--- src/rtl/pipe_stage_reg.sv ---
// Generic pipeline-stage register: valid/ready handshake, flush, optional 2-entry skid buffer.
// Optional performance counters (bubble_cnt, flush_cnt) are enabled by defining PIPE_STAGE_PERF_EN.
module pipe_stage_reg #(
    parameter int DATA_W = 32,
    parameter int CTRL_W = 2,
    parameter int SKID   = 1
) (
    input  logic              clk,
    input  logic              rst,
    input  logic              flush,
    input  logic              in_valid,
    output logic              in_ready,
    input  logic [CTRL_W-1:0] in_ctrl,
    input  logic [DATA_W-1:0] in_data,
    output logic              out_valid,
    input  logic              out_ready,
    output logic [CTRL_W-1:0] out_ctrl,
    output logic [DATA_W-1:0] out_data
`ifdef PIPE_STAGE_PERF_EN
    ,
    output logic [31:0]       bubble_cnt,
    output logic [31:0]       flush_cnt
`endif
);

    generate
        if (SKID != 0) begin : g_skid
            localparam logic [1:0] ST_EMPTY = 2'd0;
            localparam logic [1:0] ST_FULL  = 2'd1;
            localparam logic [1:0] ST_SKID  = 2'd2;

            logic [1:0]        r_state;
            logic [1:0]        w_state_next;
            logic [CTRL_W-1:0] r_m_ctrl;
            logic [DATA_W-1:0] r_m_data;
            logic [CTRL_W-1:0] r_s_ctrl;
            logic [DATA_W-1:0] r_s_data;
            logic              r_in_ready;
            logic              w_valid;
            logic              w_accept;
            logic              w_emit;

            assign w_valid  = (r_state != ST_EMPTY);
            assign w_accept = in_valid & r_in_ready;
            assign w_emit   = w_valid & out_ready;

            always_comb begin
                w_state_next = r_state;
                case (r_state)
                    ST_EMPTY: if (w_accept) w_state_next = ST_FULL;
                    ST_FULL: begin
                        if (w_accept && !w_emit)      w_state_next = ST_SKID;
                        else if (w_emit && !w_accept) w_state_next = ST_EMPTY;
                    end
                    ST_SKID:  if (w_emit) w_state_next = ST_FULL;
                    default:  w_state_next = ST_EMPTY;
                endcase
            end

            // in_ready is registered from the next state so out_ready never reaches it combinationally.
            always_ff @(posedge clk) begin
                if (rst) begin
                    r_state    <= ST_EMPTY;
                    r_m_ctrl   <= '0;
                    r_m_data   <= '0;
                    r_s_ctrl   <= '0;
                    r_s_data   <= '0;
                    r_in_ready <= 1'b1;
                end else if (flush) begin
                    r_state    <= ST_EMPTY;
                    r_m_ctrl   <= '0;
                    r_s_ctrl   <= '0;
                    r_s_data   <= '0;
                    r_in_ready <= 1'b1;
                end else begin
                    r_state    <= w_state_next;
                    r_in_ready <= (w_state_next != ST_SKID);
                    if (w_accept && (r_state == ST_EMPTY || w_emit)) begin
                        r_m_ctrl <= in_ctrl;
                        r_m_data <= in_data;
                    end
                    if (w_accept && r_state == ST_FULL && !w_emit) begin
                        r_s_ctrl <= in_ctrl;
                        r_s_data <= in_data;
                    end
                    if (r_state == ST_SKID && w_emit) begin
                        r_m_ctrl <= r_s_ctrl;
                        r_m_data <= r_s_data;
                    end
                end
            end

            assign in_ready  = r_in_ready;
            assign out_valid = w_valid;
            assign out_ctrl  = w_valid ? r_m_ctrl : '0;
            assign out_data  = r_m_data;
        end else begin : g_single
            logic              r_valid;
            logic [CTRL_W-1:0] r_ctrl;
            logic [DATA_W-1:0] r_data;
            logic              w_ready;

            assign w_ready = ~r_valid | out_ready;

            always_ff @(posedge clk) begin
                if (rst) begin
                    r_valid <= 1'b0;
                    r_ctrl  <= '0;
                    r_data  <= '0;
                end else if (flush) begin
                    r_valid <= 1'b0;
                    r_ctrl  <= '0;
                end else if (in_valid && w_ready) begin
                    r_valid <= 1'b1;
                    r_ctrl  <= in_ctrl;
                    r_data  <= in_data;
                end else if (r_valid && out_ready) begin
                    r_valid <= 1'b0;
                end
            end

            assign in_ready  = w_ready;
            assign out_valid = r_valid;
            assign out_ctrl  = r_valid ? r_ctrl : '0;
            assign out_data  = r_data;
        end
    endgenerate

`ifdef PIPE_STAGE_PERF_EN
    logic [31:0] r_bubble_cnt;
    logic [31:0] r_flush_cnt;

    always_ff @(posedge clk) begin
        if (rst) begin
            r_bubble_cnt <= '0;
            r_flush_cnt  <= '0;
        end else begin
            if (!out_valid) r_bubble_cnt <= r_bubble_cnt + 32'd1;
            if (flush)      r_flush_cnt  <= r_flush_cnt + 32'd1;
        end
    end

    assign bubble_cnt = r_bubble_cnt;
    assign flush_cnt  = r_flush_cnt;
`endif

endmodule

--- config.mk ---
export PLATFORM = ihp-sg13g2
export DESIGN_NAME = pipe_stage_reg
export DESIGN_NICKNAME = d
export VERILOG_FILES = /design/src/rtl/pipe_stage_reg.sv
export SDC_FILE = /design/constraint.sdc
export NUM_CORES = 1
export LEC_CHECK = 0
export BUFFER_PORTS_ARGS = -buffer_cell sg13g2_buf_4
export CORE_ASPECT_RATIO = 0.7
export CORE_MARGIN = 20
export CORE_UTILIZATION = 60
export CTS_CLUSTER_SIZE = 8
export DETAILED_ROUTE_END_ITERATION = 6
export GPL_TIMING_DRIVEN = 1
export PLACE_DENSITY = 0.88
export SETUP_SLACK_MARGIN = 0.02
export SYNTH_ARGS = -nofsm -noshare
export SYNTH_HDL_FRONTEND = slang
export SYNTH_SLANG_ARGS = --single-unit
--- constraint.sdc ---
create_clock -name clk -period 2.75 [get_ports clk]
set_input_delay 0.55 -clock clk [delete_from_list [all_inputs] [get_ports clk]]
set_output_delay 0.55 -clock clk [all_outputs]
set_load 0.01 [all_outputs]
Word level (Yosys, flattened, before mapping)
Index checks and enable logic that the tools add are counted.

Flip-flop bits (word level): 71. Word-level logic and storage cells: 36.

Reduce and logical (&&, ||, !) cells: 14. Equality and inequality tests: 3. Bitwise gates (word level): 3. Multiplexer cells: 10.

Operators with widths (count): two-way mux 32 bit (2); two-way mux 2 bit (7); logical AND 1 bit (6); one-hot mux 2 bit (3 select lines) (1); nonzero test 2 bit (2); bitwise AND 1 bit (2); equality test 2 x 1 -> 1 bit, second input constant (1); equality test 2 bit, second input constant (1); logical NOT 1 bit (2); logical NOT 2 bit (1); != test 2 bit, second input constant (1); AND reduction 2 bit (1); OR reduction 2 bit (1); logical OR 1 bit (1); NOT 1 bit (1).

Longest topological paths before layout
Gate-level depths: netlist of the first run.

Word-level depth: 7. Gate-level depth with buffers: 8. Depth with buffers taken out: 5.

Least setup slack after synthesis of the first run
No wires, ideal clock.

Path type: input-to-reg. Start point: input port flush. End point: register g_skid.r_m_data[0] (netlist: out_data[0]). Setup slack: 1479 ps. Path buffers: 3. Data arrival time: 1133 ps. Stages: 7. Cells stage by stage: nand3b_1 > a21o_1 > buf_2 > o21ai_1 > buf_4 > buf_8 > a221oi_1.

Cells in the longest elaborated chain, start to end: 2.

Ends and longest elaborated chain: from (decl) (RTL line 10) `input logic flush,`; NOT 1 bit (no source line); AND reduction 2 bit (no source line); to (signal assigned) (RTL line 80) `r_m_data <= in_data;`; to (signal assigned) (RTL line 88) `r_m_data <= r_s_data;`; to (decl) (RTL line 35) `logic [DATA_W-1:0] r_m_data;`.

Every way passes these cells. A chain may end at the register's enable or synchronous reset.

Worst setup path after layout of the first run
Start point: register g_skid.r_state[1]. End point: register g_skid.r_m_data[26] (netlist: out_data[26]).

Cells in the longest elaborated chain, start to end: 6. Elaborated cells between the ends (all ways): 10. Those cells by class: eq/ne (1); mux (1); bitwise (1); reduce/logical (7).

Ends and longest elaborated chain: from (decl) (RTL line 32) `logic [1:0] r_state;`; from (signal assigned) (RTL line 76) `r_state <= w_state_next;`; nonzero test 2 bit (RTL line 43) `assign w_valid = (r_state != ST_EMPTY);`; bitwise AND 1 bit (RTL line 45) `assign w_emit = w_valid & out_ready;`; logical OR 1 bit (RTL line 78) `if (w_accept && (r_state == ST_EMPTY || w_emit)) begin`; logical AND 1 bit (RTL line 78); nonzero test 2 bit (no source line); AND reduction 2 bit (no source line).

Parallel ways exist; a longest one is shown, timed or not.

==> results of run 1 <==
==> state kept, by name, summed over array words and instances, names as in the netlist <==
signal and flops:
g_skid.r_s_ctrl 2, g_skid.r_s_data 32, g_skid.r_m_ctrl 2, out_data 32, g_skid.r_state 2, in_ready 1
==> synth_stat cells, types with 2 or more instances <==
cell type	number	area share, %
sg13g2_dfrbpq_1	71	55
sg13g2_a21oi_1	70	10
sg13g2_nand2_1	68	7.7
sg13g2_and2_1	36	5.1
sg13g2_a221oi_1	34	7.7
sg13g2_nor2_1	33	3.8
sg13g2_buf_1	17	1.9
sg13g2_buf_8	10	3.7
sg13g2_buf_2	7	1.0
sg13g2_o21ai_1	6	0.85
sg13g2_or2_1	4	0.57
sg13g2_nand3b_1	2	0.40
sg13g2_nor2_2	2	0.34
sg13g2_or3_1	2	0.40
==> cell families after synthesis <==
logic type | count (synthesis)
AOI/OAI and AO/OA | 111
muxes | 1
other | 1
and+or+nand+nor | 152
buffers and inverters | 37
DFF | 71
==> routing by layer <==
metal | track usage, % | share of wire (%) | vias up
Metal3 | 15.2 | 46 | 100
Metal5 | 0 | 0 | -
Metal4 | 0 | 3.1 | 0
Metal2 | 22.7 | 51 | 1469
Metal1 | - | - | 1627
==> critical path, delay by kind of cell, from the launching register on <==
kind                   cells  cell delay, ns
AOI/OAI and AO/OA          2            0.29
buffers and inverters      3            0.58
DFF                        1            0.25
and+or+nand+nor            2            0.43
==> through the flow <==
stage / hold WS (ns) / cell area [sq um]
3_3_place_gp: 0.287 / 7820
5_1_grt: 0.319 / 8260
3_5_place_dp: 0.293 / 7820
2_1_floorplan: 0.276 / 6880
4_1_cts: 0.302 / 8260
6_report: 0.300 / 8260
==> worst min path at each step <==
stage	to	slack (ns)	cells past startpoint
2_1_floorplan	g_skid.r_s_ctrl[0]	0.28	2
3_3_place_gp	g_skid.r_s_data[9]	0.29	2
3_5_place_dp	g_skid.r_s_data[3]	0.29	2
4_1_cts	g_skid.r_s_data[3]	0.30	2
5_1_grt	g_skid.r_s_data[3]	0.32	2
6_report	g_skid.r_s_data[3]	0.30	2
==> power by group through the flow <==
stage / registers, mW / clock network [mW] / logic (mW)
floorplan: 1.47 / 0 / 0.0838
CTS: 1.45 / 0.745 / 0.180
global route: 1.46 / 0.785 / 0.199
finish: 1.45 / 0.741 / 0.182
global placement: 1.47 / 0 / 0.174
detailed placement: 1.47 / 0 / 0.178
==> layout make-up <==
| class | count | area [sq um] | share of cell area, % |
|---|---|---|---|
| timing repair buffer | 116 | 1380 | 16.7 |
| multi-input combinational | 264 | 2440 | 29.5 |
| clock inverter | 9 | 49.0 | 0.593 |
| sequential | 71 | 3480 | 42.1 |
| inverter | 2 | 12.7 | 0.154 |
| tie | 71 | 515 | 6.24 |
| clock buffer | 17 | 392 | 4.74 |
==> report_table.html, run 1 <==
<table>
<tr><th>Metric</th><th>Value</th></tr>
<tr><th colspan="2">Critical path</th></tr>
<tr><td>Startpoint of the worst register-to-register path</td><td>g_skid.r_state[1]</td></tr>
<tr><td>Reg-to-Reg End</td><td>out_data[26]</td></tr>
<tr><td>Register-to-register setup slack</td><td>1.04 ns</td></tr>
<tr><td>Critical Path Max Stage Delay</td><td>0.25 ns</td></tr>
<tr><td>Data required time at the worst endpoint</td><td>2.92 ns</td></tr>
<tr><td>Most prevalent standard cell on the critical path</td><td>sg13g2_buf_1</td></tr>
<tr><td>Ordered cell list for the critical path</td><td>nor2b_1 &gt; and2_1 &gt; buf_1 &gt; buf_1 &gt; buf_1 &gt; a21oi_1 &gt; a221oi_1</td></tr>
<tr><td>Worst setup startpoint</td><td>g_skid.r_state[1]</td></tr>
<tr><td>CP startpoint kind</td><td>register</td></tr>
<tr><td>Cell at the slowest stage of the critical path</td><td>sg13g2_dfrbpq_1</td></tr>
<tr><td>Data arrival time of the critical path</td><td>1.87 ns</td></tr>
<tr><td>Number of cells on the worst reg-to-reg path</td><td>7</td></tr>
<tr><td>Highest fanout seen on the critical path</td><td>8</td></tr>
<tr><td>Category of the worst setup path capture point</td><td>register</td></tr>
<tr><td>Path type of the worst setup path</td><td>register to register</td></tr>
<tr><td>Crit path to</td><td>out_data[26]</td></tr>
<tr><th colspan="2">Power</th></tr>
<tr><td>Static leakage power</td><td>180 nW</td></tr>
<tr><td>Share of total power in the clock network</td><td>31.2%</td></tr>
<tr><td>Largest voltage drop on the vdd net</td><td>0.00489 V</td></tr>
<tr><td>Pwr dens</td><td>288 nW/um^2</td></tr>
<tr><td>Power spent charging and discharging nets</td><td>0.399 mW</td></tr>
<tr><td>Gate power share</td><td>7.7%</td></tr>
<tr><td>Cell-internal power</td><td>1.98 mW</td></tr>
<tr><td>Relative contribution of sequential cells to total power</td><td>61.2%</td></tr>
<tr><td>Switching power share of the total</td><td>16.8%</td></tr>
<tr><td>Overall power consumption</td><td>2.38 mW</td></tr>
<tr><th colspan="2">GRT</th></tr>
<tr><td>Total Routing Usage GR</td><td>9.26%</td></tr>
<tr><td>Initial antenna violation count</td><td>0</td></tr>
<tr><td>Largest net degree at the start of global routing</td><td>17</td></tr>
<tr><td>Grt ovf</td><td>0</td></tr>
<tr><td>Vias in the first global route</td><td>3,320</td></tr>
<tr><td>First-pass GRT wire length</td><td>21,700 microns</td></tr>
<tr><th colspan="2">Floorplanning</th></tr>
<tr><td>Die width</td><td>163 microns</td></tr>
<tr><td>Initial Util</td><td>62.4%</td></tr>
<tr><td>Floorplan core area</td><td>10,200 sq um</td></tr>
<tr><td>Die area</td><td>20,600 sq um</td></tr>
<tr><td>Top-Level Pins</td><td>75</td></tr>
<tr><td>Tapcell Cnt</td><td>0</td></tr>
<tr><td>Chip height</td><td>126 microns</td></tr>
<tr><td>Count of standard-cell rows</td><td>22</td></tr>
<tr><th colspan="2">STA</th></tr>
<tr><td>Summed negative setup slack over all endpoints</td><td>0 ns</td></tr>
<tr><td>F_max</td><td>586 MHz</td></tr>
<tr><td>Worst setup margin</td><td>1.04 ns</td></tr>
<tr><td>Rel. slew slack</td><td>85.0%</td></tr>
<tr><td>Final cycle utilization of the critical path</td><td>62.1%</td></tr>
<tr><td>Final Slew Violations</td><td>0</td></tr>
<tr><td>Final Hold Violating Endpoints</td><td>0</td></tr>
<tr><td>Unrepaired setup endpoints after global routing</td><td>false</td></tr>
<tr><td>Transition time of the tightest slew-check pin</td><td>0.377 ns</td></tr>
<tr><td>Pins over their fanout limit</td><td>1</td></tr>
<tr><td>Clock skew</td><td>0.00453 ns</td></tr>
<tr><td>Final setup fails</td><td>0</td></tr>
<tr><td>Clock period minus worst slack</td><td>1.71 ns</td></tr>
<tr><th colspan="2">CTS</th></tr>
<tr><td>Number of hold buffers added after CTS</td><td>0</td></tr>
<tr><td>CTS tree</td><td>done</td></tr>
<tr><td>Worst skew pair latency</td><td>0.33 ns</td></tr>
<tr><td>TritonCTS sink count</td><td>71</td></tr>
<tr><td>H-tree level count</td><td>4</td></tr>
<tr><td>Number of buffers inserted during clock tree synthesis</td><td>17</td></tr>
<tr><td>Post-CTS Setup Repair Bufs</td><td>0</td></tr>
<tr><td>CTS Root Buffer Type</td><td>sg13g2_buf_4</td></tr>
<tr><td>Maximum buffer depth of the clock tree</td><td>2</td></tr>
<tr><td>Post-CTS clock slew at the launch and capture registers of the worst setup and hold paths</td><td>0.03 ns</td></tr>
<tr><td>Number of gates resized after CTS</td><td>0</td></tr>
<tr><th colspan="2">Final layout</th></tr>
<tr><td>Fraction of layout instances using a drive strength above 1</td><td>17.5%</td></tr>
<tr><td>Post-layout nets</td><td>582</td></tr>
<tr><td>Leading cell type in the layout, fill and taps excluded</td><td>sg13g2_buf_4</td></tr>
<tr><td>Final core utilization</td><td>80.9%</td></tr>
<tr><td>Antenna Diode Count</td><td>0</td></tr>
<tr><td>Most frequent cells in the layout</td><td>sg13g2_buf_4 (75), sg13g2_dfrbpq_1 (71), sg13g2_tiehi (71)</td></tr>
<tr><td>Post-route non-filler standard cell count</td><td>550</td></tr>
<tr><td>Filler Cell Count</td><td>416</td></tr>
<tr><td>Relative area change from synthesis to final layout</td><td>29.7%</td></tr>
<tr><th colspan="2">Logic synthesis</th></tr>
<tr><td>Xor and xnor area share after synthesis</td><td>0%</td></tr>
<tr><td>Mean Syn Cell Area</td><td>17.1 sq um</td></tr>
<tr><td>Simple logic cell fraction of the synthesized area</td><td>19.2%</td></tr>
<tr><td>Cell area after synthesis</td><td>6370 sq um</td></tr>
<tr><td>Post-synthesis sequential area ratio</td><td>54.6%</td></tr>
<tr><td>Count of cell types in the netlist</td><td>25</td></tr>
<tr><td>Most used DFF post-synth</td><td>sg13g2_dfrbpq_1</td></tr>
<tr><td>Dominant combinational cell family by area after synthesis</td><td>simple AND/OR/NAND/NOR gates</td></tr>
<tr><td>Register bit total from synthesis</td><td>71</td></tr>
<tr><td>Synthesis warning total</td><td>1</td></tr>
<tr><td>Proportion of synthesized area in mux cells</td><td>0.285%</td></tr>
<tr><td>Compound-Gate Fraction of Synth Area</td><td>18.8%</td></tr>
<tr><td>Synthesized instance count</td><td>373</td></tr>
<tr><th colspan="2">Routing</th></tr>
<tr><td>Wire length on Metal4</td><td>425 microns</td></tr>
<tr><td>Remaining number of nets flagged by the antenna check after routing</td><td>0</td></tr>
<tr><td>Routed via count divided by cell count</td><td>5.81</td></tr>
<tr><td>Metal3 wire length</td><td>6280 microns</td></tr>
<tr><td>Wire length on Metal2</td><td>6870 microns</td></tr>
<tr><td>Number of iterations in the first detailed-routing pass</td><td>4</td></tr>
<tr><td>Aggregate routed wire length</td><td>13,600 microns</td></tr>
<tr><td>Wirelength per Cell</td><td>24.7 microns</td></tr>
<tr><td>Number of design rule violations left after detail routing</td><td>0</td></tr>
<tr><td>Count of vias placed by the detailed router</td><td>3,196</td></tr>
<tr><td>Drt first-iter violations</td><td>208</td></tr>
<tr><th colspan="2">Outcome</th></tr>
<tr><td>Violations in the final reports</td><td>fanout limit</td></tr>
<tr><td>Status</td><td>finished, violations left</td></tr>
<tr><th colspan="2">Placed design</th></tr>
<tr><td>GP Congestion</td><td>0.510</td></tr>
<tr><td>Pre-CTS setup slack</td><td>0.846 ns</td></tr>
<tr><td>Port-buffer cells</td><td>74</td></tr>
<tr><td>Number of cells after detailed placement</td><td>524</td></tr>
<tr><td>HPWL reported at the end of detailed placement</td><td>10,600 microns</td></tr>
<tr><th colspan="2">Worst hold path</th></tr>
<tr><td>Path category of the worst min-delay check</td><td>register to register</td></tr>
<tr><td>Worst Hold Launch</td><td>g_skid.r_s_data[3]</td></tr>
<tr><th colspan="2">Job</th></tr>
<tr><td>Maximum capacitance violations</td><td>0</td></tr>
</table>
Power figures use the tool's default switching activity.
==> inputs of run 2 (changes only) <==
- CORE_UTILIZATION: 60 -> 55
- PLACE_DENSITY: 0.88 -> 0.81
- clock period: 2.75 -> 1.7 ns (I/O delays scaled with it)
==> run 2 against run 1 <==
The flow still finishes with violations (fanout limit). Final area rose by 0.86%. Hold slack got worse by 0.12 ns. Register-to-register slack got worse by 0.74 ns. Count of clock-buffer cells in the layout did not move. Clock skew fell by 0.00063 ns. Wire length fell by 4.7%. Die area rose by 6.5%. Combinational power rose by 60%. Clock power rose by 61%. Critical path type unchanged. Largest cell class unchanged. Highest routed layer is now Metal5.
==> report_table.html, run 2 (same netlist as run 1, synthesis figures left out) <==
<table>
<tr><th>Metric</th><th>Value</th></tr>
<tr><th colspan="2">STA</th></tr>
<tr><td>Unrepaired setup endpoints after global routing</td><td>false</td></tr>
<tr><td>Rel. slew slack</td><td>88.4% (+3.4 points)</td></tr>
<tr><td>Transition time of the tightest slew-check pin</td><td>0.292 ns (-0.0853 ns)</td></tr>
<tr><td>Clock period minus worst slack</td><td>1.40 ns (-0.311 ns)</td></tr>
<tr><td>F_max</td><td>716 MHz (+22%)</td></tr>
<tr><td>Final cycle utilization of the critical path</td><td>82.2% (+20 points)</td></tr>
<tr><td>Pins over their fanout limit</td><td>1 (unchanged)</td></tr>
<tr><td>Final Hold Violating Endpoints</td><td>0 (unchanged)</td></tr>
<tr><td>Summed negative setup slack over all endpoints</td><td>0 ns (unchanged)</td></tr>
<tr><td>Final setup fails</td><td>0 (unchanged)</td></tr>
<tr><td>Final Slew Violations</td><td>0 (unchanged)</td></tr>
<tr><td>Clock skew</td><td>0.00390 ns (-0.000627 ns)</td></tr>
<tr><th colspan="2">Critical path</th></tr>
<tr><td>Register-to-register setup slack</td><td>0.30 ns (-0.74 ns)</td></tr>
<tr><td>Data required time at the worst endpoint</td><td>1.88 ns (-1.04 ns)</td></tr>
<tr><td>Worst setup startpoint</td><td>g_skid.r_state[1]</td></tr>
<tr><td>Crit path to</td><td>out_data[24]</td></tr>
<tr><td>Data arrival time of the critical path</td><td>1.58 ns (-0.29 ns)</td></tr>
<tr><td>Number of cells on the worst reg-to-reg path</td><td>6 (-1)</td></tr>
<tr><td>Path type of the worst setup path</td><td>register to register</td></tr>
<tr><td>Category of the worst setup path capture point</td><td>register</td></tr>
<tr><td>CP startpoint kind</td><td>register</td></tr>
<tr><td>Reg-to-Reg End</td><td>out_data[24]</td></tr>
<tr><td>Startpoint of the worst register-to-register path</td><td>g_skid.r_state[1]</td></tr>
<tr><td>Highest fanout seen on the critical path</td><td>8 (unchanged)</td></tr>
<tr><th colspan="2">Placed design</th></tr>
<tr><td>GP Congestion</td><td>0.518 (+1.5%)</td></tr>
<tr><td>Port-buffer cells</td><td>74 (unchanged)</td></tr>
<tr><td>HPWL reported at the end of detailed placement</td><td>10,400 microns (-2.2%)</td></tr>
<tr><th colspan="2">Routing</th></tr>
<tr><td>Drt first-iter violations</td><td>161 (-23%)</td></tr>
<tr><td>Aggregate routed wire length</td><td>12,900 microns (-4.7%)</td></tr>
<tr><td>Count of vias placed by the detailed router</td><td>3,052 (-4.5%)</td></tr>
<tr><td>Wirelength per Cell</td><td>23.2 microns (-5.9%)</td></tr>
<tr><td>Metal3 wire length</td><td>5830 microns (-7.2%)</td></tr>
<tr><td>Routed via count divided by cell count</td><td>5.48 (-5.7%)</td></tr>
<tr><td>Number of iterations in the first detailed-routing pass</td><td>4 (unchanged)</td></tr>
<tr><td>Wire length on Metal4</td><td>230 microns (-46%)</td></tr>
<tr><td>Number of design rule violations left after detail routing</td><td>0 (unchanged)</td></tr>
<tr><td>Wire length on Metal2</td><td>6870 microns (unchanged)</td></tr>
<tr><td>Highest layer used for signal routing</td><td>Metal5</td></tr>
<tr><td>Remaining number of nets flagged by the antenna check after routing</td><td>0 (unchanged)</td></tr>
<tr><th colspan="2">Power</th></tr>
<tr><td>Relative contribution of sequential cells to total power</td><td>61.4% (+0.2 points)</td></tr>
<tr><td>Static leakage power</td><td>232 nW (+29%)</td></tr>
<tr><td>Overall power consumption</td><td>3.83 mW (+61%)</td></tr>
<tr><td>Power spent charging and discharging nets</td><td>0.631 mW (+58%)</td></tr>
<tr><td>Pwr dens</td><td>460 nW/um^2 (+60%)</td></tr>
<tr><td>Largest voltage drop on the vdd net</td><td>0.0112 V (+130%)</td></tr>
<tr><td>Gate power share</td><td>7.6% (about the same)</td></tr>
<tr><td>Cell-internal power</td><td>3.20 mW (+62%)</td></tr>
<tr><td>Share of total power in the clock network</td><td>31.0% (-0.2 points)</td></tr>
<tr><td>Switching power share of the total</td><td>16.5% (-0.32 points)</td></tr>
<tr><th colspan="2">Final layout</th></tr>
<tr><td>Post-layout nets</td><td>589 (+1.2%)</td></tr>
<tr><td>Fraction of layout instances using a drive strength above 1</td><td>17.8% (+0.32 points)</td></tr>
<tr><td>Antenna Diode Count</td><td>0 (unchanged)</td></tr>
<tr><td>Relative area change from synthesis to final layout</td><td>30.8%</td></tr>
<tr><td>Filler Cell Count</td><td>488 (+17%)</td></tr>
<tr><td>Most frequent cells in the layout</td><td>sg13g2_buf_4 (75), sg13g2_dfrbpq_1 (71), sg13g2_tiehi (71)</td></tr>
<tr><td>Leading cell type in the layout, fill and taps excluded</td><td>sg13g2_buf_4</td></tr>
<tr><th colspan="2">CTS</th></tr>
<tr><td>Worst skew pair latency</td><td>0.33 ns (about the same)</td></tr>
<tr><td>Number of buffers inserted during clock tree synthesis</td><td>17 (unchanged)</td></tr>
<tr><td>CTS Root Buffer Type</td><td>sg13g2_buf_4</td></tr>
<tr><td>Post-CTS clock slew at the launch and capture registers of the worst setup and hold paths</td><td>0.03 ns (about the same)</td></tr>
<tr><td>Number of hold buffers added after CTS</td><td>0 (unchanged)</td></tr>
<tr><td>Number of gates resized after CTS</td><td>0 (unchanged)</td></tr>
<tr><td>Maximum buffer depth of the clock tree</td><td>2 (unchanged)</td></tr>
<tr><td>CTS tree</td><td>done</td></tr>
<tr><td>Post-CTS Setup Repair Bufs</td><td>0 (unchanged)</td></tr>
<tr><td>TritonCTS sink count</td><td>71 (unchanged)</td></tr>
<tr><td>H-tree level count</td><td>4 (unchanged)</td></tr>
<tr><th colspan="2">Floorplanning</th></tr>
<tr><td>Floorplan core area</td><td>11,100 sq um (+9.0%)</td></tr>
<tr><td>Initial Util</td><td>57.2% (-5.2 points)</td></tr>
<tr><td>Chip height</td><td>130 microns (+3.0%)</td></tr>
<tr><td>Count of standard-cell rows</td><td>23 (+4.5%)</td></tr>
<tr><td>Die width</td><td>169 microns (+3.4%)</td></tr>
<tr><td>Die area</td><td>21,900 sq um (+6.5%)</td></tr>
<tr><td>Top-Level Pins</td><td>75 (unchanged)</td></tr>
<tr><td>Tapcell Cnt</td><td>0 (unchanged)</td></tr>
<tr><th colspan="2">Outcome</th></tr>
<tr><td>Status</td><td>finished, violations left</td></tr>
<tr><td>Violations in the final reports</td><td>fanout limit</td></tr>
<tr><th colspan="2">GRT</th></tr>
<tr><td>Grt ovf</td><td>0 (unchanged)</td></tr>
<tr><td>Total Routing Usage GR</td><td>8.19% (-1.1 points)</td></tr>
<tr><td>Vias in the first global route</td><td>3,200 (-3.6%)</td></tr>
<tr><td>Initial antenna violation count</td><td>0 (unchanged)</td></tr>
<tr><td>First-pass GRT wire length</td><td>20,500 microns (-5.4%)</td></tr>
<tr><td>Largest net degree at the start of global routing</td><td>17 (unchanged)</td></tr>
<tr><th colspan="2">Worst hold path</th></tr>
<tr><td>Path category of the worst min-delay check</td><td>input pin to register</td></tr>
<tr><th colspan="2">Job</th></tr>
<tr><td>Maximum capacitance violations</td><td>0 (unchanged)</td></tr>
</table>
-- run 2: cell count changes in the layout (fill, tap and decap cells not counted), sizes merged --
cell  delta
buf      +7
-- run 2: power groups by stage --
stage	Sequential, mW	Combinational, mW	Clock (mW)
4_1_cts	2.35	0.290	1.21
5_1_grt	2.35	0.320	1.27
3_3_place_gp	2.37	0.281	0
3_5_place_dp	2.37	0.289	0
2_1_floorplan	2.38	0.135	0
6_report	2.35	0.291	1.19
-- run 2: worst min path at each step --
| stage | cells after the start | end | slack, ns | startpoint |
|---|---|---|---|---|
| floorplan | 2 | g_skid.r_s_ctrl[0] | 0.28 | g_skid.r_s_ctrl[0] |
| detailed placement | 2 | g_skid.r_s_data[7] | 0.29 | g_skid.r_s_data[7] |
| global route | 3 | g_skid.r_s_data[30] | 0.15 | in_data[30] |
| global placement | 2 | g_skid.r_s_data[5] | 0.29 | g_skid.r_s_data[5] |
| finish | 3 | g_skid.r_s_data[2] | 0.18 | in_data[2] |
| CTS | 3 | g_skid.r_s_data[21] | 0.16 | in_data[21] |
-- run 2: routing by layer --
metal	up-vias	track usage, %
Metal1	1644	-
Metal2	1350	20.1
Metal3	56	13.3
Metal4	2	0.123
Metal5	-	0
-- run 2: stage by stage --
stage	hold slack, ns	utilization [%]	cell area, sq um	cells	setup slack, ns
floorplan	0.276	-	6880	443	0.639
global placement	0.287	70.8	7890	531	0.308
detailed placement	0.291	70.8	7890	531	0.191
CTS	0.164	74.8	8330	557	0.314
global route	0.152	74.8	8330	557	0.225
finish	0.179	74.8	8330	557	0.303
-- run 2: critical path, stage by stage (launching register included) --
cell,delay (ns)
sg13g2_dfrbpq_1,0.26
sg13g2_nor2b_1,0.21
sg13g2_and2_1,0.25
sg13g2_buf_8,0.14
sg13g2_buf_1,0.15
sg13g2_a21oi_1,0.10
sg13g2_a221oi_1,0.14
-- run 2: area by class of cell --
type | count | area [sq um] | share of cell area, %
tie | 71 | 515 | 6.18
timing repair buffer | 123 | 1450 | 17.4
clock inverter | 9 | 49.0 | 0.588
clock buffer | 17 | 392 | 4.70
inverter | 2 | 12.7 | 0.152
sequential | 71 | 3480 | 41.7
multi-input combinational | 264 | 2440 | 29.2
==> inputs of run 3 (changes only) <==
- clock period: 1.7 -> 1.3 ns (I/O delays scaled with it)
==> run 3 against run 2 <==
The run still ends with fanout limit unresolved. Fmax up 17%. Clock power grew 32%. Final area grew 2.0%. Wire length grew 3.2%. Critical path type unchanged. Largest cell class unchanged. Core utilization increased by 1.5 points.
==> report_table.html, run 3 (same netlist as run 1, synthesis figures left out) <==
<table>
<tr><th>Metric</th><th>Value</th></tr>
<tr><th colspan="2">Power</th></tr>
<tr><td>Largest voltage drop on the vdd net</td><td>0.0244 V (+120%)</td></tr>
<tr><td>Static leakage power</td><td>223 nW (-4.1%)</td></tr>
<tr><td>Overall power consumption</td><td>5.03 mW (+31%)</td></tr>
<tr><td>Pwr dens</td><td>592 nW/um^2 (+29%)</td></tr>
<tr><th colspan="2">GRT</th></tr>
<tr><td>Initial antenna violation count</td><td>0 (unchanged)</td></tr>
<tr><td>Total Routing Usage GR</td><td>8.53% (+0.34 points)</td></tr>
<tr><td>Largest net degree at the start of global routing</td><td>17 (unchanged)</td></tr>
<tr><td>First-pass GRT wire length</td><td>21,500 microns (+4.7%)</td></tr>
<tr><td>Grt ovf</td><td>0 (unchanged)</td></tr>
<tr><td>Vias in the first global route</td><td>3,284 (+2.6%)</td></tr>
<tr><th colspan="2">Final layout</th></tr>
<tr><td>Antenna Diode Count</td><td>0 (unchanged)</td></tr>
<tr><td>Sequential Area</td><td>3480 sq um (+0.10%)</td></tr>
<tr><td>Filler Cell Count</td><td>483 (-1.0%)</td></tr>
<tr><td>Fraction of layout instances using a drive strength above 1</td><td>21.0% (+3.2 points)</td></tr>
<tr><td>Multi-input gate area</td><td>2440 sq um (+0.15%)</td></tr>
<tr><td>Post-route non-filler standard cell count</td><td>567 (+1.8%)</td></tr>
<tr><td>Final core utilization</td><td>76.3% (+1.5 points)</td></tr>
<tr><td>Most frequent cells in the layout</td><td>sg13g2_buf_4 (78), sg13g2_tiehi (71), sg13g2_a21oi_1 (70)</td></tr>
<tr><td>Post-layout nets</td><td>599 (+1.7%)</td></tr>
<tr><td>Relative area change from synthesis to final layout</td><td>33.5%</td></tr>
<tr><td>Leading cell type in the layout, fill and taps excluded</td><td>sg13g2_buf_4</td></tr>
<tr><th colspan="2">Floorplanning</th></tr>
<tr><td>Die area</td><td>21,900 sq um (unchanged)</td></tr>
<tr><td>Initial Util</td><td>57.2% (unchanged)</td></tr>
<tr><td>Top-Level Pins</td><td>75 (unchanged)</td></tr>
<tr><td>Die width</td><td>169 microns (unchanged)</td></tr>
<tr><td>Chip height</td><td>130 microns (unchanged)</td></tr>
<tr><td>Count of standard-cell rows</td><td>23 (unchanged)</td></tr>
<tr><td>Tapcell Cnt</td><td>0 (unchanged)</td></tr>
<tr><td>Floorplan core area</td><td>11,100 sq um (unchanged)</td></tr>
<tr><th colspan="2">Routing</th></tr>
<tr><td>Wire length on Metal2</td><td>7310 microns (+6.3%)</td></tr>
<tr><td>Number of iterations in the first detailed-routing pass</td><td>4 (unchanged)</td></tr>
<tr><td>Wirelength per Cell</td><td>23.6 microns (+1.4%)</td></tr>
<tr><td>Wire length on Metal4</td><td>285 microns (+24%)</td></tr>
<tr><td>Drt first-iter violations</td><td>202 (+25%)</td></tr>
<tr><td>Count of vias placed by the detailed router</td><td>3,137 (+2.8%)</td></tr>
<tr><td>Number of design rule violations left after detail routing</td><td>0 (unchanged)</td></tr>
<tr><td>Aggregate routed wire length</td><td>13,400 microns (+3.2%)</td></tr>
<tr><td>Metal3 wire length</td><td>5760 microns (-1.1%)</td></tr>
<tr><td>Remaining number of nets flagged by the antenna check after routing</td><td>0 (unchanged)</td></tr>
<tr><td>Routed via count divided by cell count</td><td>5.53 (+0.97%)</td></tr>
<tr><th colspan="2">Placed design</th></tr>
<tr><td>HPWL reported at the end of detailed placement</td><td>10,600 microns (+2.3%)</td></tr>
<tr><td>Port-buffer cells</td><td>74 (unchanged)</td></tr>
<tr><td>GP Congestion</td><td>0.516 (-0.23%)</td></tr>
<tr><td>Pre-CTS setup slack</td><td>-0.0487 ns (-0.240 ns)</td></tr>
<tr><td>Number of cells after detailed placement</td><td>536 (+0.94%)</td></tr>
<tr><th colspan="2">Critical path</th></tr>
<tr><td>Crit path to</td><td>out_data[14]</td></tr>
<tr><td>Startpoint of the worst register-to-register path</td><td>g_skid.r_state[1]</td></tr>
<tr><td>CP startpoint kind</td><td>register</td></tr>
<tr><td>Data arrival time of the critical path</td><td>1.37 ns (-0.21 ns)</td></tr>
<tr><td>Category of the worst setup path capture point</td><td>register</td></tr>
<tr><td>Data required time at the worst endpoint</td><td>1.48 ns (-0.40 ns)</td></tr>
<tr><td>Number of cells on the worst reg-to-reg path</td><td>6 (unchanged)</td></tr>
<tr><td>Worst setup startpoint</td><td>g_skid.r_state[1]</td></tr>
<tr><td>Reg-to-Reg End</td><td>out_data[14]</td></tr>
<tr><td>Path type of the worst setup path</td><td>register to register</td></tr>
<tr><td>Highest fanout seen on the critical path</td><td>7 (-1)</td></tr>
<tr><td>Register-to-register setup slack</td><td>0.11 ns (-0.20 ns)</td></tr>
<tr><th colspan="2">STA</th></tr>
<tr><td>Final Hold Violating Endpoints</td><td>0 (unchanged)</td></tr>
<tr><td>Pins over their fanout limit</td><td>1 (unchanged)</td></tr>
<tr><td>Transition time of the tightest slew-check pin</td><td>0.189 ns (-0.103 ns)</td></tr>
<tr><td>Final Slew Violations</td><td>0 (unchanged)</td></tr>
<tr><td>Final cycle utilization of the critical path</td><td>91.7% (+9.6 points)</td></tr>
<tr><td>Rel. slew slack</td><td>92.5% (+4.1 points)</td></tr>
<tr><td>Summed negative setup slack over all endpoints</td><td>0 ns (unchanged)</td></tr>
<tr><td>F_max</td><td>839 MHz (+17%)</td></tr>
<tr><td>Clock skew</td><td>0.00476 ns (+0.000859 ns)</td></tr>
<tr><td>Final setup fails</td><td>0 (unchanged)</td></tr>
<tr><td>Worst setup margin</td><td>0.108 ns (-0.196 ns)</td></tr>
<tr><td>Unrepaired setup endpoints after global routing</td><td>false</td></tr>
<tr><td>Clock period minus worst slack</td><td>1.19 ns (-0.204 ns)</td></tr>
<tr><th colspan="2">CTS</th></tr>
<tr><td>Worst skew pair latency</td><td>0.33 ns (about the same)</td></tr>
<tr><td>Post-CTS clock slew at the launch and capture registers of the worst setup and hold paths</td><td>0.03 ns (about the same)</td></tr>
<tr><td>TritonCTS sink count</td><td>71 (unchanged)</td></tr>
<tr><td>Number of hold buffers added after CTS</td><td>0 (unchanged)</td></tr>
<tr><td>CTS Root Buffer Type</td><td>sg13g2_buf_4</td></tr>
<tr><td>CTS tree</td><td>done</td></tr>
<tr><td>H-tree level count</td><td>4 (unchanged)</td></tr>
<tr><td>Number of buffers inserted during clock tree synthesis</td><td>17 (unchanged)</td></tr>
<tr><td>Maximum buffer depth of the clock tree</td><td>2 (unchanged)</td></tr>
<tr><th colspan="2">Outcome</th></tr>
<tr><td>Status</td><td>finished, violations left</td></tr>
<tr><td>Violations in the final reports</td><td>fanout limit</td></tr>
<tr><th colspan="2">Worst hold path</th></tr>
<tr><td>Worst Hold Launch</td><td>out_ready</td></tr>
<tr><td>Path category of the worst min-delay check</td><td>input pin to register</td></tr>
<tr><th colspan="2">Job</th></tr>
<tr><td>Maximum capacitance violations</td><td>0 (unchanged)</td></tr>
</table>
==> run 3: cell count changes in the layout (fill, tap and decap cells not counted) <==
cell,before,now
sg13g2_nor2b_2,0,1
sg13g2_dfrbpq_2,0,2
sg13g2_nor2b_1,1,0
sg13g2_dfrbpq_1,71,69
sg13g2_buf_4,75,78
sg13g2_buf_1,46,39
sg13g2_buf_2,2,13
sg13g2_buf_8,17,20
==> run 3: power by group <==
part / switching (mW) / internal, mW
Clock: 0.618 / 0.947
Combinational: 0.191 / 0.204
Sequential: 0.0296 / 3.04
==> run 3: critical path, cell delays in order (launching register included) <==
cell and delay, ns:
sg13g2_dfrbpq_2 0.23, sg13g2_nor2b_2 0.16, sg13g2_and2_1 0.17, sg13g2_buf_8 0.11, sg13g2_buf_1 0.13, sg13g2_a21oi_1 0.10
sg13g2_a221oi_1 0.15
==> run 3: layout make-up <==
cell class	count	area share (%)
clock buffer	17	4.61
clock inverter	9	0.576
inverter	2	0.149
multi-input combinational	264	28.7
sequential	71	40.9
tie	71	6.06
timing repair buffer	133	19.0
==> run 3: routing by layer <==
layer,vias to the layer above,share of wire [%],global-route usage (%)
Metal1,1659,-,-
Metal2,1417,55,22.3
Metal3,61,43,12.9
Metal4,0,2.1,0
Metal5,-,0,0
==> run 3: worst min path at each step <==
stage,cells past startpoint,endpoint
after floorplan,2,g_skid.r_s_ctrl[0]
after global placement,2,g_skid.r_s_ctrl[1]
after detailed placement,2,g_skid.r_s_data[29]
after CTS,2,g_skid.r_state[1]
after global routing,2,g_skid.r_state[1]
final,2,g_skid.r_state[1]
==> run 3: through the flow <==
step	instance area (sq um)	hold slack (ns)
2_1_floorplan	6880	0.276
6_report	8500	0.0963
5_1_grt	8500	0.0721
3_5_place_dp	8020	0.291
4_1_cts	8480	0.0852
3_3_place_gp	8020	0.285
==> run 3: repair_timing <==
item | in CTS | in global routing
resized for setup | 1 | 4
pin swaps | 1 | 1
setup endpoints to repair | 4 | 18
setup buffers | 2 | 3
endpoints found under the hold margin | 0 | 0
